**config.mk**
```make
export PLATFORM = asap7
export DESIGN_NAME = i2c_target_rx
export DESIGN_NICKNAME = d
export VERILOG_FILES = /design/src/rtl/i2c_target_rx.sv
export SDC_FILE = /design/constraint.sdc
export NUM_CORES = 1
export LEC_CHECK = 0
export ABC_AREA = 0
export BUFFER_PORTS_ARGS = -buffer_cell BUFx4_ASAP7_75t_R
export CAP_MARGIN = 20
export CORE_MARGIN = 1
export CORE_UTILIZATION = 37
export CORNER = BC
export CTS_BUF_LIST = BUFx4_ASAP7_75t_R BUFx8_ASAP7_75t_R BUFx16f_ASAP7_75t_R
export DETAILED_ROUTE_END_ITERATION = 10
export SLEW_MARGIN = 10
export SYNTH_ARGS = -nofsm -noshare
export SYNTH_HDL_FRONTEND = slang
export SYNTH_SLANG_ARGS = --single-unit
```
**constraint.sdc**
```tcl
# times in ps, capacitances in fF
create_clock -name clk -period 390 [get_ports clk]
set_clock_uncertainty 5 [all_clocks]
set_input_delay 0 -clock clk [delete_from_list [all_inputs] [get_ports clk]]
set_output_delay 0 -clock clk [all_outputs]
set_load 1 [all_outputs]
```
**src/rtl/i2c_target_rx.sv**
```systemverilog
// I2C target endpoint: START/STOP decode, 7-bit address match, ACK,
// 16-bit write words to local logic, 16-bit read words to the master.
// Ports:
//   clk, RESET      system clock, sync active-high reset
//   SCL             bus clock from master (async to clk)
//   SDA_OUT, SDA_OE master SDA data / drive enable
//   TX_DATA         word returned on a read
//   SDA_IN, SDA_DRV target SDA value / target-driving flag
//   RX_DATA         last completed write word
//   RX_VALID        pulse when RX_DATA updates
//   TX_REQ          pulse when TX_DATA is sampled
//   BUSY            START seen, not yet back in IDLE
//   ERR             pulse on an aborted frame
module i2c_target_rx #(
  parameter logic [6:0] DEV_ADDR  = 7'h2A,
  parameter logic       ACK_LEVEL = 1'b1
) (
  input  logic        clk,
  input  logic        RESET,
  input  logic        SCL,
  input  logic        SDA_OUT,
  input  logic        SDA_OE,
  input  logic [15:0] TX_DATA,
  output logic        SDA_IN,
  output logic        SDA_DRV,
  output logic [15:0] RX_DATA,
  output logic        RX_VALID,
  output logic        TX_REQ,
  output logic        BUSY,
  output logic        ERR
);

  typedef enum logic [2:0] {
    IDLE,
    ADDR,
    ADDR_ACK,
    WR_BYTE,
    WR_ACK,
    RD_BYTE,
    RD_MACK,
    WAIT_STOP
  } state_t;

  logic sda_bus;
  logic scl_s1, scl_s2, scl_h;
  logic sda_s1, sda_s2, sda_h;
  logic scl_rise, scl_fall;
  logic sda_rise, sda_fall;
  logic start, stop;

  state_t      state;
  logic [3:0]  bit_cnt;
  logic [15:0] shreg;
  logic [15:0] tx_sh;
  logic        rw;
  logic        hi_done;

  assign sda_bus = SDA_OE ? SDA_OUT : 1'b1;

  always_ff @(posedge clk) begin
    if (RESET) begin
      scl_s1 <= 1'b1;
      scl_s2 <= 1'b1;
      scl_h  <= 1'b1;
      sda_s1 <= 1'b1;
      sda_s2 <= 1'b1;
      sda_h  <= 1'b1;
    end else begin
      scl_s1 <= SCL;
      scl_s2 <= scl_s1;
      scl_h  <= scl_s2;
      sda_s1 <= sda_bus;
      sda_s2 <= sda_s1;
      sda_h  <= sda_s2;
    end
  end

  assign scl_rise = scl_s2 & ~scl_h;
  assign scl_fall = ~scl_s2 & scl_h;
  assign sda_rise = sda_s2 & ~sda_h;
  assign sda_fall = ~sda_s2 & sda_h;
  assign start    = sda_fall & scl_s2;
  assign stop     = sda_rise & scl_s2;

  always_ff @(posedge clk) begin
    if (RESET) begin
      state    <= IDLE;
      bit_cnt  <= 4'd0;
      shreg    <= 16'h0000;
      tx_sh    <= 16'h0000;
      rw       <= 1'b0;
      hi_done  <= 1'b0;
      SDA_IN   <= ~ACK_LEVEL;
      SDA_DRV  <= 1'b0;
      RX_DATA  <= 16'h0000;
      RX_VALID <= 1'b0;
      TX_REQ   <= 1'b0;
      BUSY     <= 1'b0;
      ERR      <= 1'b0;
    end else begin
      RX_VALID <= 1'b0;
      TX_REQ   <= 1'b0;
      ERR      <= 1'b0;
      if (start) begin
        state   <= ADDR;
        bit_cnt <= 4'd0;
        shreg   <= 16'h0000;
        hi_done <= 1'b0;
        SDA_IN  <= ~ACK_LEVEL;
        SDA_DRV <= 1'b0;
        BUSY    <= 1'b1;
      end else if (stop) begin
        // A STOP while acking the final write byte ends a
        // completed frame, so it is not an abort.
        if (state != IDLE && state != WAIT_STOP &&
            !(state == WR_ACK && hi_done))
          ERR <= 1'b1;
        state   <= IDLE;
        bit_cnt <= 4'd0;
        SDA_IN  <= ~ACK_LEVEL;
        SDA_DRV <= 1'b0;
        BUSY    <= 1'b0;
      end else begin
        case (state)
          ADDR: begin
            if (scl_rise && bit_cnt != 4'd8) begin
              shreg   <= {shreg[14:0], sda_s2};
              bit_cnt <= bit_cnt + 4'd1;
            end else if (scl_fall && bit_cnt == 4'd8) begin
              bit_cnt <= 4'd0;
              if (shreg[7:1] == DEV_ADDR) begin
                state   <= ADDR_ACK;
                rw      <= shreg[0];
                SDA_IN  <= ACK_LEVEL;
                SDA_DRV <= 1'b1;
                if (shreg[0]) begin
                  tx_sh  <= TX_DATA;
                  TX_REQ <= 1'b1;
                end
              end else begin
                state <= WAIT_STOP;
              end
            end
          end
          ADDR_ACK: begin
            if (scl_fall) begin
              if (rw) begin
                state   <= RD_BYTE;
                SDA_IN  <= tx_sh[15];
                SDA_DRV <= 1'b1;
                tx_sh   <= {tx_sh[14:0], 1'b0};
                bit_cnt <= 4'd1;
              end else begin
                state   <= WR_BYTE;
                SDA_IN  <= ~ACK_LEVEL;
                SDA_DRV <= 1'b0;
                bit_cnt <= 4'd0;
              end
            end
          end
          WR_BYTE: begin
            if (scl_rise && bit_cnt != 4'd8) begin
              shreg   <= {shreg[14:0], sda_s2};
              bit_cnt <= bit_cnt + 4'd1;
            end else if (scl_fall && bit_cnt == 4'd8) begin
              state   <= WR_ACK;
              bit_cnt <= 4'd0;
              SDA_IN  <= ACK_LEVEL;
              SDA_DRV <= 1'b1;
              if (hi_done) begin
                RX_DATA  <= shreg;
                RX_VALID <= 1'b1;
              end
            end
          end
          WR_ACK: begin
            if (scl_fall) begin
              SDA_IN  <= ~ACK_LEVEL;
              SDA_DRV <= 1'b0;
              if (hi_done) begin
                state <= WAIT_STOP;
              end else begin
                hi_done <= 1'b1;
                state   <= WR_BYTE;
              end
            end
          end
          RD_BYTE: begin
            if (scl_fall) begin
              if (bit_cnt == 4'd8) begin
                state   <= RD_MACK;
                bit_cnt <= 4'd0;
                SDA_IN  <= ~ACK_LEVEL;
                SDA_DRV <= 1'b0;
              end else begin
                SDA_IN  <= tx_sh[15];
                SDA_DRV <= 1'b1;
                tx_sh   <= {tx_sh[14:0], 1'b0};
                bit_cnt <= bit_cnt + 4'd1;
              end
            end
          end
          RD_MACK: begin
            // Master ACK is SDA low; a high bit is a NACK.
            if (scl_rise) begin
              if (hi_done || sda_s2) begin
                if (!hi_done)
                  ERR <= 1'b1;
                state <= WAIT_STOP;
              end else begin
                hi_done <= 1'b1;
                state   <= RD_BYTE;
              end
            end
          end
          default: begin
          end
        endcase
      end
    end
  end

endmodule

```
**asap7_excerpts/config.mk**
```make
# Excerpt of asap7/config.mk
# The design's config.mk overrides what is set with ?=.
export DONT_USE_CELLS          = *x1p*_ASAP7* *xp*_ASAP7*
export DONT_USE_CELLS          += SDF* ICG*
export PLACE_DENSITY ?= 0.60
export MIN_ROUTING_LAYER       ?= M2
export MIN_CLK_ROUTING_LAYER   ?= M4
export MAX_ROUTING_LAYER       ?= M7
```
**asap7_excerpts/tech.lef**
```lef
# Excerpt of asap7/lef/asap7_tech_1x_201209.lef
LAYER M2
  TYPE ROUTING ;
  DIRECTION HORIZONTAL ;
  WIDTH 0.018 ;
  PITCH 0.045 0.036 ;
END M2
LAYER M3
  TYPE ROUTING ;
  DIRECTION VERTICAL ;
  PITCH 0.036 ;
  WIDTH 0.018 ;
END M3
LAYER M4
  TYPE ROUTING ;
  DIRECTION HORIZONTAL ;
  PITCH 0.048 ;
  WIDTH 0.024 ;
END M4
LAYER M5
  TYPE ROUTING ;
  DIRECTION VERTICAL ;
  PITCH 0.048 ;
  WIDTH 0.024 ;
END M5
LAYER M6
  TYPE ROUTING ;
  DIRECTION HORIZONTAL ;
  PITCH 0.064 ;
  WIDTH 0.032 ;
END M6
LAYER M7
  TYPE ROUTING ;
  DIRECTION VERTICAL ;
  PITCH 0.064 ;
  WIDTH 0.032 ;
  TYPE ROUTING ;
  DIRECTION VERTICAL ;
END M7
# Excerpt of asap7/lef/asap7sc7p5t_28_R_1x_220121a.lef
SITE asap7sc7p5t
  CLASS CORE ;
  SIZE 0.054 BY 0.270 ;
END asap7sc7p5t
```
**asap7_excerpts/setRC.tcl**
```tcl
# Excerpt of asap7/setRC.tcl
# kohm/um and fF/um, for estimates until the routed wires are extracted.
set_layer_rc -layer M2 -resistance 4.62311E-02 -capacitance 1.84542E-01
set_layer_rc -layer M3 -resistance 3.63251E-02 -capacitance 1.53955E-01
set_layer_rc -layer M4 -resistance 2.03083E-02 -capacitance 1.89434E-01
set_layer_rc -layer M5 -resistance 1.93005E-02 -capacitance 1.71593E-01
set_layer_rc -layer M6 -resistance 1.18619E-02 -capacitance 1.76146E-01
set_layer_rc -layer M7 -resistance 1.25311E-02 -capacitance 1.47030E-01
set_wire_rc -signal -resistance 3.23151E-02 -capacitance 1.73323E-01
set_wire_rc -clock -resistance 5.13971E-02 -capacitance 1.44549E-01
```
**asap7_excerpts/cells.lib**
```liberty
/* An excerpt, not the whole library; the values are those that the flow read. It holds, for a
   selection of cell families, the type with the most instances after synthesis. Some cells of the
   worst setup path after synthesis are included. Delay tables are given for some arcs of that path.
   The other tables are samples, cut to their first index points. Units and nominal conditions, the
   same in each file, are given once. Everything else is left out. */
/* asap7/lib/NLDM/asap7sc7p5t_INVBUF_RVT_FF_nldm_220122.lib.gz */
library (asap7sc7p5t_INVBUF_RVT_FF_nldm_211120) {
  delay_model : table_lookup;
  capacitive_load_unit (1,ff);
  leakage_power_unit : "1pW";
  time_unit : "1ps";
  voltage_unit : "1V";
  nom_temperature : 0;
  nom_voltage : 0.77;
  operating_conditions (PVT_0P77V_0C) {
    process : 1;
    temperature : 0;
    voltage : 0.77;
  }
  cell (INVx1_ASAP7_75t_R) {
    area : 0.04374;
    leakage_power () {
      value : 32.6162;
    }
    pin (Y) {
      direction : output;
      function : "!A";
    }
    pin (A) {
      direction : input;
      capacitance : 0.683716;
      rise_capacitance : 0.683678;
      fall_capacitance : 0.683716;
    }
  }
}
/* asap7/lib/NLDM/asap7sc7p5t_SIMPLE_RVT_FF_nldm_211120.lib.gz */
library (asap7sc7p5t_SIMPLE_RVT_FF_nldm_250407) {
  lu_table_template (delay_template_7x7) {
    variable_1 : input_net_transition;
    variable_2 : total_output_net_capacitance;
  }
  power_lut_template (power_template_7x7) {
    variable_1 : input_transition_time;
    variable_2 : total_output_net_capacitance;
  }
  cell (NAND2x1_ASAP7_75t_R) {
    area : 0.08748;
    cell_leakage_power : 73.0228;
    leakage_power () {
      value : 73.0228;
    }
    pin (Y) {
      direction : output;
      function : "(!A) + (!B)";
      timing () {
        related_pin : "B";
        timing_sense : negative_unate;
        timing_type : combinational;
        cell_rise (delay_template_7x7) {
          index_1 ("5, 10, 20, 40, 80, 160, 320");
          index_2 ("0.72, 1.44, 2.88, 5.76, 11.52, 23.04, 46.08");
          values ( \
            "6.22961, 8.31209, 12.2772, 19.9626, 35.14, 65.3641, 125.764", \
            "7.80387, 9.91639, 13.8902, 21.6295, 36.8554, 67.1283, 127.512", \
            "10.0462, 12.84, 17.2648, 25.0184, 40.2995, 70.6058, 131.058", \
            "13.3297, 16.99, 22.7989, 31.8865, 47.2529, 77.6117, 138.115", \
            "18.2496, 23.0692, 30.6842, 42.7136, 61.0688, 91.7357, 152.261", \
            "25.8527, 32.0535, 42.1948, 58.0262, 82.2779, 119.461, 180.477", \
            "38.1517, 46.3585, 59.5284, 80.5217, 112.785, 161.697, 236.168" \
          );
        }
      }
      internal_power () {
        related_pin : "B";
        rise_power (power_template_7x7) {
          index_1 ("5, 10, 20");
          index_2 ("0.72, 1.44, 2.88");
          values ( \
            "0.258992, 0.283162, 0.305277", \
            "0.236216, 0.257186, 0.281577", \
            "0.228164, 0.240709, 0.257539" \
          );
        }
      }
    }
    pin (A) {
      direction : input;
      capacitance : 1.07898;
      rise_capacitance : 1.07898;
      fall_capacitance : 1.04531;
    }
    pin (B) {
      direction : input;
      capacitance : 1.08055;
      rise_capacitance : 1.07894;
      fall_capacitance : 1.08055;
    }
  }
  cell (OR5x1_ASAP7_75t_R) {
    area : 0.11664;
    pin (Y) {
      direction : output;
      function : "(A) + (B) + (C) + (D) + (E)";
      timing () {
        related_pin : "C";
        timing_sense : positive_unate;
        timing_type : combinational;
        cell_fall (delay_template_7x7) {
          index_1 ("5, 10, 20, 40, 80, 160, 320");
          index_2 ("0.72, 1.44, 2.88, 5.76, 11.52, 23.04, 46.08");
          values ( \
            "29.7342, 32.9143, 38.0693, 46.563, 61.2939, 88.5743, 141.993", \
            "30.6795, 33.8577, 39.0094, 47.5047, 62.2355, 89.54, 142.947", \
            "32.4741, 35.6496, 40.7989, 49.2955, 64.0319, 91.3211, 144.733", \
            "35.7405, 38.9704, 44.1566, 52.6885, 67.4474, 94.7496, 148.139", \
            "40.6715, 43.9765, 49.3429, 58.0988, 73.124, 100.549, 154.001", \
            "48.8954, 52.3934, 57.9426, 66.8773, 82.0493, 109.69, 163.447", \
            "62.9215, 66.7393, 72.7266, 82.1166, 97.534, 125.382, 179.063" \
          );
        }
      }
    }
    pin (A) {
      direction : input;
      capacitance : 0.56734;
      rise_capacitance : 0.56734;
      fall_capacitance : 0.565436;
    }
    pin (B) {
      direction : input;
      capacitance : 0.522478;
      rise_capacitance : 0.511084;
      fall_capacitance : 0.522478;
    }
    pin (C) {
      direction : input;
      capacitance : 0.520474;
      rise_capacitance : 0.508527;
      fall_capacitance : 0.520474;
    }
    pin (D) {
      direction : input;
      capacitance : 0.52088;
      rise_capacitance : 0.508005;
      fall_capacitance : 0.52088;
    }
    pin (E) {
      direction : input;
      capacitance : 0.561649;
      rise_capacitance : 0.547954;
      fall_capacitance : 0.561649;
    }
  }
}
/* asap7/lib/NLDM/asap7sc7p5t_SEQ_RVT_FF_nldm_220123.lib */
library (asap7sc7p5t_SEQ_RVT_FF_nldm_220123) {
  power_lut_template (passive_power_template_7x1) {
    variable_1 : input_transition_time;
  }
  cell (DFFHQNx1_ASAP7_75t_R) {
    area : 0.2916;
    leakage_power () {
      value : 150.698;
    }
    pin (QN) {
      direction : output;
      function : "IQN";
    }
    pin (CLK) {
      direction : input;
      capacitance : 0.52201;
      rise_capacitance : 0.517449;
      fall_capacitance : 0.52201;
      internal_power () {
        when : "(!D * !QN)";
        fall_power (passive_power_template_7x1) {
          index_1 ("5, 10");
          values ( \
            "0.729938, 0.724046" \
          );
        }
      }
    }
    pin (D) {
      direction : input;
      capacitance : 0.62135;
      rise_capacitance : 0.62135;
      fall_capacitance : 0.619256;
    }
    ff (IQN,IQNN) {
      clocked_on : "CLK";
      next_state : "!D";
    }
  }
}
```
======== Word level (Yosys, flattened, before mapping) ========
Index checks and enable logic that the tools add are counted.
Widths: inputs -> output; s select.
cells by class
  equal/unequal tests ..................... 34
  bitwise operators ....................... 18
  muxes and demuxes ....................... 62
  reduce and logical (&&, ||, !) cells .... 30
  add/sub/neg operators ................... 1
operator list
  cell                count
  $mux 16             8
  $pmux 16 s3         1
  $ne 4x4->1 const B  10
  $mux 3              12
  $mux 1              30
  $ne 2x2->1 const B  14
  $mux 4              5
  $reduce_and 10->1   2
  $pmux 3 s6          1
  $not 1->1           12
  $pmux 4 s3          1
  $reduce_and 6->1    2
  $reduce_and 11->1   1
  $pmux 1 s5          2
  $eq 3x3->1 const B  3
  $reduce_and 9->1    1
  $reduce_bool 3->1   3
  $reduce_bool 8->1   1
  $eq 7x6->1 const B  1
  $reduce_or 7->1     1
  $and 1x1->1         6
  $eq 3x2->1 const B  2
  $reduce_bool 6->1   1
  $reduce_or 2->1     3
  other kinds (17)    22
word-level totals
  register bits ........................... 69
  input bits .............................. 21
  output and inout port bits .............. 22
  logic and storage cells ................. 165

======== Logic depth before layout (Yosys ltp) ========
  depth in word-level cells ............... 8
  depth in mapped cells ................... 8
  mapped depth without buffers ............ 6

======== Least setup slack after synthesis ========
OpenSTA, ideal clock, no wires.
  path kind ............................... register -> register
  start ................................... reg scl_s2
  end ..................................... reg RX_DATA[5]
  arrival time ............................ 216.5 ps
  clock period less this slack ............ 236.7 ps
  library setup time ...................... 15.2 ps
  path buffers ............................ 1
  path slack .............................. 153.3 ps
  stages on the path, launching flop included .. 8
  required time ........................... 369.8 ps
  cells stage by stage .................... DFFHQNx1 > INVx4 > OR5x1 > OR3x2 > OR3x2 > BUFx6f > NAND2x1 > OA211x2
on the way
  cells in the longest elaborated chain, start to end .. 4
  elaborated cells between the ends (all ways) .. 11
  classes of those cells .................. 8 x bitwise; 3 x reduce/logical
RTL lines
  item                                                             line     text
  start: declaration                                               45       logic scl_s1, scl_s2, scl_h;
  start signal: assignment                                         70       scl_s2 <= scl_s1;
  $and 1x1->1 / $not 1->1 (equally long branches)                  78, 79
  $logic_and 1x1->1 / $and 1x1->1 (equally long branches)          162, 79
  $not 1->1 (no line) / $logic_and 1x1->1 (equally long branches)  -
  $reduce_and 6->1 (no line) (*)                                   -
  end signal: assignment                                           171      RX_DATA <= shreg;
  end: declaration                                                 26       output logic [15:0] RX_DATA,
Every way passes the cells marked *; elsewhere a longest branch is shown, timed or not.
A chain may end at the register's enable or synchronous reset.

======== Final worst setup path ========
  start ................................... reg state[2]
  end ..................................... reg tx_sh[0]
on the way
  cells in the longest elaborated chain, start to end .. 3
  elaborated cells between the ends (all ways) .. 14
  classes of those cells .................. 11 x eq/ne; 1 x mux; 2 x reduce/logical
RTL lines
  item                                                              line  text
  start: declaration                                                51    state_t state;
  start signal: assignment                                          87    state <= IDLE;
  start signal: assignment                                          105   state <= ADDR;
  start signal: assignment                                          118   state <= IDLE;
  $eq 3x3->1, or another cell as far along                          124   case (state)
  $ne 2x2->1 (no line) / $reduce_bool 3->1 (equally long branches)  -
  $reduce_and 11->1 (no line)                                       -
  end signal: assignment                                            151   tx_sh <= {tx_sh[14:0], 1'b0};
  end signal: assignment                                            198   tx_sh <= {tx_sh[14:0], 1'b0};
  end: declaration                                                  54    logic [15:0] tx_sh;
Parallel ways exist; a longest one is shown, timed or not.

======== Use of the excerpt's cells after synthesis ========
cells by type
  library cell      count  area (µm²)
  DFFHQNx1          69     20.120
  NAND2x1           53     4.636
  INVx1             42     1.837
  OR5x1             2      0.233
  other types (33)  226    23.809
  total             392    50.636

======== Worst setup path after synthesis, arc by arc ========
OpenSTA, ideal clock, no wires.
launch
  path kind ............................... register -> register
  clock arrival at the launching flip-flop .. 0.0 ps
arc by arc
  library cell  pins       transitions   slew at the input (ps)  output load (fF)  arc delay (ps)  arrival at the output (ps)
  DFFHQNx1      CLK to QN  rise to rise  0.0                     7.03              53.6            53.6
  INVx4         A to Y     rise to fall  49.1                    3.97              11.0            64.6
  OR5x1         C to Y     fall to fall  14.3                    3.86              42.7            107.3
  OR3x2         C to Y     fall to fall  27.3                    4.82              34.2            141.5
  OR3x2         C to Y     fall to fall  18.9                    3.49              30.7            172.2
  BUFx6f        A to Y     fall to fall  15.5                    7.74              17.6            189.9
  NAND2x1       B to Y     fall to rise  10.2                    0.44              7.0             196.9
  OA211x2       B to Y     rise to rise  11.0                    0.62              19.6            216.5
at the end point
  arrival time ............................ 216.5 ps
  required time ........................... 369.8 ps
  path slack .............................. 153.3 ps

==> reports/summary.log <==
[status] result of the run completed
[route] M3 routed WL 453 um
[timing] final setup violating endpoints 0
[timing] setup TNS 0 ps
[setup_path] type of the worst setup path flip-flop to flip-flop
[die] total die area 187.6 um2
[die] Die Width 13.70 um
[pwr] switching portion of total power 25.92%
[pwr] Power Density 8747 nW/um2
[flow_run] maxcap violations 0
[cells_and_area] footprint of the multi-input gates 26.45 um2
[timing] hold violation total from the final report 0
[pwr] net switching power of the design 137.8 uW
[yosys] ranking of synthesized cells by area DFFHQNx1_ASAP7_75t_R, NAND2x1_ASAP7_75t_R, OA211x2_ASAP7_75t_R
[setup_path] data arrival time at the worst-slack endpoint 340 ps
[route] total via count in the routed design 3704
[die] number of standard-cell rows in the floorplan 43
[cells_and_area] Nets 488
[route] initial detailed-routing violation count 95
[placement] number of buffers inserted by port buffering 42
[yosys] fraction of synthesis flops using an asynchronous set or reset pin 0%
[yosys] portion of synthesized cell area occupied by the leading cell type 39.74%
[clock_network] maximum buffer depth of the clock tree 2
[min_path] class of the most critical hold timing path primary input to flip-flop
[route] residual antenna-violating net count after detailed routing 0
[route] wire length on M2 440 um
[timing] worst-case headroom to the max-slew limit 55.19%
[yosys] Post-Synthesis Cell Area 50.64 um2
[placement] HPWL after detailed placement 661.8 um
[yosys] main flop type after synthesis DFFHQNx1_ASAP7_75t_R
[clock_network] total clock sinks 69
[timing] Worst Max-Slew Pin Slew 143.4 ps
[pwr] internal power of the cells 393.9 uW
[timing] worst hold slack 2.508 ps
[setup_path] CP Max Fanout 32
[timing] max frequency 3278 MHz
[setup_path] launching point of the worst reg2reg path state[2]$_SDFFE_PP0P_
[global_route] grt total ovfl 0
[setup_path] worst path required time 425 ps
[clock_network] count of H-tree levels built during CTS 3
[placement] Placer Congestion 0.5618
[global_route] maximum number of pins on one net before global-route repair 41
[cells_and_area] area overhead of the layout relative to synthesis 20.07%
[pwr] relative contribution of combinational cells to total power 8.9%
[yosys] Mean Syn Cell Area 0.1292 um2
[route] total wire length 992 um
[clock_network] TritonCTS clock tree built
[clock_network] cts bufs inserted 9
[timing] Tcrit/Tclk final 78.23%
[yosys] count of synthesis-stage warnings from yosys 1
[pwr] LEAKAGE 0.03799 uW
[yosys] number of standard cells after synthesis 392
[route] router iterations before antenna repair 4
[timing] setup repair after global routing missed its margin false
[setup_path] kind of start point of the critical path flip-flop
[yosys] flop and latch count out of synthesis 69
[timing] fin. max-slew vios 0
[route] via count normalized by instance count 6.638
[yosys] Post-Syn Nets 413
[min_path] Hold Crit Start SCL
[clock_network] clock slew seen by the registers of the worst setup and hold paths 20 ps
[clock_network] clock root buffer BUFx4_ASAP7_75t_R
[clock_network] clock latency on the worst-skew pair 48 ps
[yosys] fraction of the yosys area taken by sequential cells 39.74%
[yosys] top post-synthesis cells by count DFFHQNx1_ASAP7_75t_R, NAND2x1_ASAP7_75t_R, INVx1_ASAP7_75t_R
[route] length of routed M4 wiring 67 um
[pwr] sequential share of power 52.3%
[die] top-level I/O count 43
[pwr] share of power burned in the clock network 38.7%
[timing] clock period minus final worst setup slack 305.1 ps
[pwr] maximum resistive drop on vdd 1.955 mV
[route] Routed WL per cell 1.778 um
[cells_and_area] antenna diode instance count 0
[yosys] most common cell in the synthesized netlist DFFHQNx1_ASAP7_75t_R
[setup_path] crit path capture type flip-flop
[die] effective utilization at floorplan 37.39%
[global_route] global routing usage summed across all routing layers 6.666%
[global_route] vias in the first global route 3420
[setup_path] crit path from state[2]$_SDFFE_PP0P_
[global_route] first-pass GRT wire length 1.643 mm
[cells_and_area] number of fill cells in the layout 659
[cells_and_area] fraction of layout instances using a drive strength above 1 37.08%
[die] Die H 13.70 um
[cells_and_area] area taken by flip-flops and latches 20.12 um2
[die] placeable core area 135.4 um2
[route] post-detailed-route DRC marker count 0
[yosys] post-synthesis cell type count 37
[yosys] cell taking the most area after synthesis DFFHQNx1_ASAP7_75t_R
[pwr] post-layout total power 531.8 uW
-- final cells by class --
type	count	area share (%)
inverters	45	3.357
flip-flops and latches	69	33.09
repair buffers	90	12.90
clock buffers	11	2.206
clock inverters	5	0.8153
well taps	86	4.125
multi-input cells	252	43.50
-- flip-flops by register name (all words and copies together) (netlist names), 3 cells and up --
| signal | flops |
|---|---|
| state | 3 |
| tx_sh | 16 |
| RX_DATA | 16 |
| shreg | 16 |
| bit_cnt | 4 |
-- worst max-delay path, stage by stage (launching register included) --
cell                  delay (ps)
DFFHQNx1_ASAP7_75t_R          73
INVx1_ASAP7_75t_R             50
AND3x1_ASAP7_75t_R            31
OA21x2_ASAP7_75t_R            21
OR4x1_ASAP7_75t_R             26
BUFx3_ASAP7_75t_R             31
OR4x1_ASAP7_75t_R             34
AOI21x1_ASAP7_75t_R            9
BUFx2_ASAP7_75t_R             14
-- stage by stage --
step | cell area (um2) | cells | setup slack [ps] | utilization (%)
2_1_floorplan | 50.64 | 392 | 153.3 | -
3_3_place_gp | 55.75 | 498 | 102.7 | 41.17
3_5_place_dp | 55.75 | 498 | 97.05 | 41.17
4_1_cts | 60.80 | 558 | 85.34 | 44.90
5_1_grt | 60.80 | 558 | 77.76 | 44.90
6_report | 60.80 | 558 | 84.89 | 44.90
-- cells in the final DEF, fill, tap and decap left out, types with 8 or more instances in the layout --
master	netlist	final
AOI211x1_ASAP7_75t_R	15	15
BUFx4_ASAP7_75t_R	0	52
OR3x1_ASAP7_75t_R	8	8
AND3x1_ASAP7_75t_R	30	30
AO21x1_ASAP7_75t_R	27	27
BUFx2_ASAP7_75t_R	21	44
NAND2x1_ASAP7_75t_R	53	53
AND2x2_ASAP7_75t_R	9	9
INVx1_ASAP7_75t_R	42	42
NOR2x1_ASAP7_75t_R	22	22
DFFHQNx1_ASAP7_75t_R	69	69
OA211x2_ASAP7_75t_R	37	37
-- kinds of logic (layout without fill, tap and decap cells) --
group / count (synthesis) / after routing / share of synthesized area, %
xor gates and xnor gates: 3 / 3 / 0.9502
and+or+nand+nor: 145 / 145 / 26.29
DFF: 69 / 69 / 39.74
buffers and inverters: 71 / 151 / 8.033
AOI/OAI and AO/OA: 104 / 104 / 24.99
-- power groups by stage --
stage	combinational [uW]	clock [uW]	sequential [uW]
3_5_place_dp	37.9	0	289
5_1_grt	50.1	217	278
4_1_cts	47.7	208	278
6_report	47.5	206	278
3_3_place_gp	37.8	0	289
2_1_floorplan	30.0	0	287
-- metal layers --
| metal | part of all wire (%) | GRT usage, % | up-vias |
|---|---|---|---|
| M7 | 0 | 0 | - |
| M5 | 3.0 | 2.542 | 0 |
| M1 | - | - | 1503 |
| M3 | 46 | 12.05 | 158 |
| M2 | 44 | 16.22 | 2012 |
| M6 | 0 | 0 | 0 |
| M4 | 6.8 | 1.894 | 31 |
-- repair_timing --
action,in CTS,in global routing
endpoints found under the hold margin,21,0
hold buffers,44,0
setup buffers,0,0
resized for setup,0,0
-- final timing paths --
kind                           end  slack (ps)  cells after the start
max          tx_sh[0]$_SDFFE_PP0P_          85                      8
min              scl_s1$_SDFF_PP1_           3                      5
max reg2reg  tx_sh[0]$_SDFFE_PP0P_          85                      8
min reg2reg      scl_s2$_SDFF_PP1_          26                      1
Power figures use the tool's default switching activity.
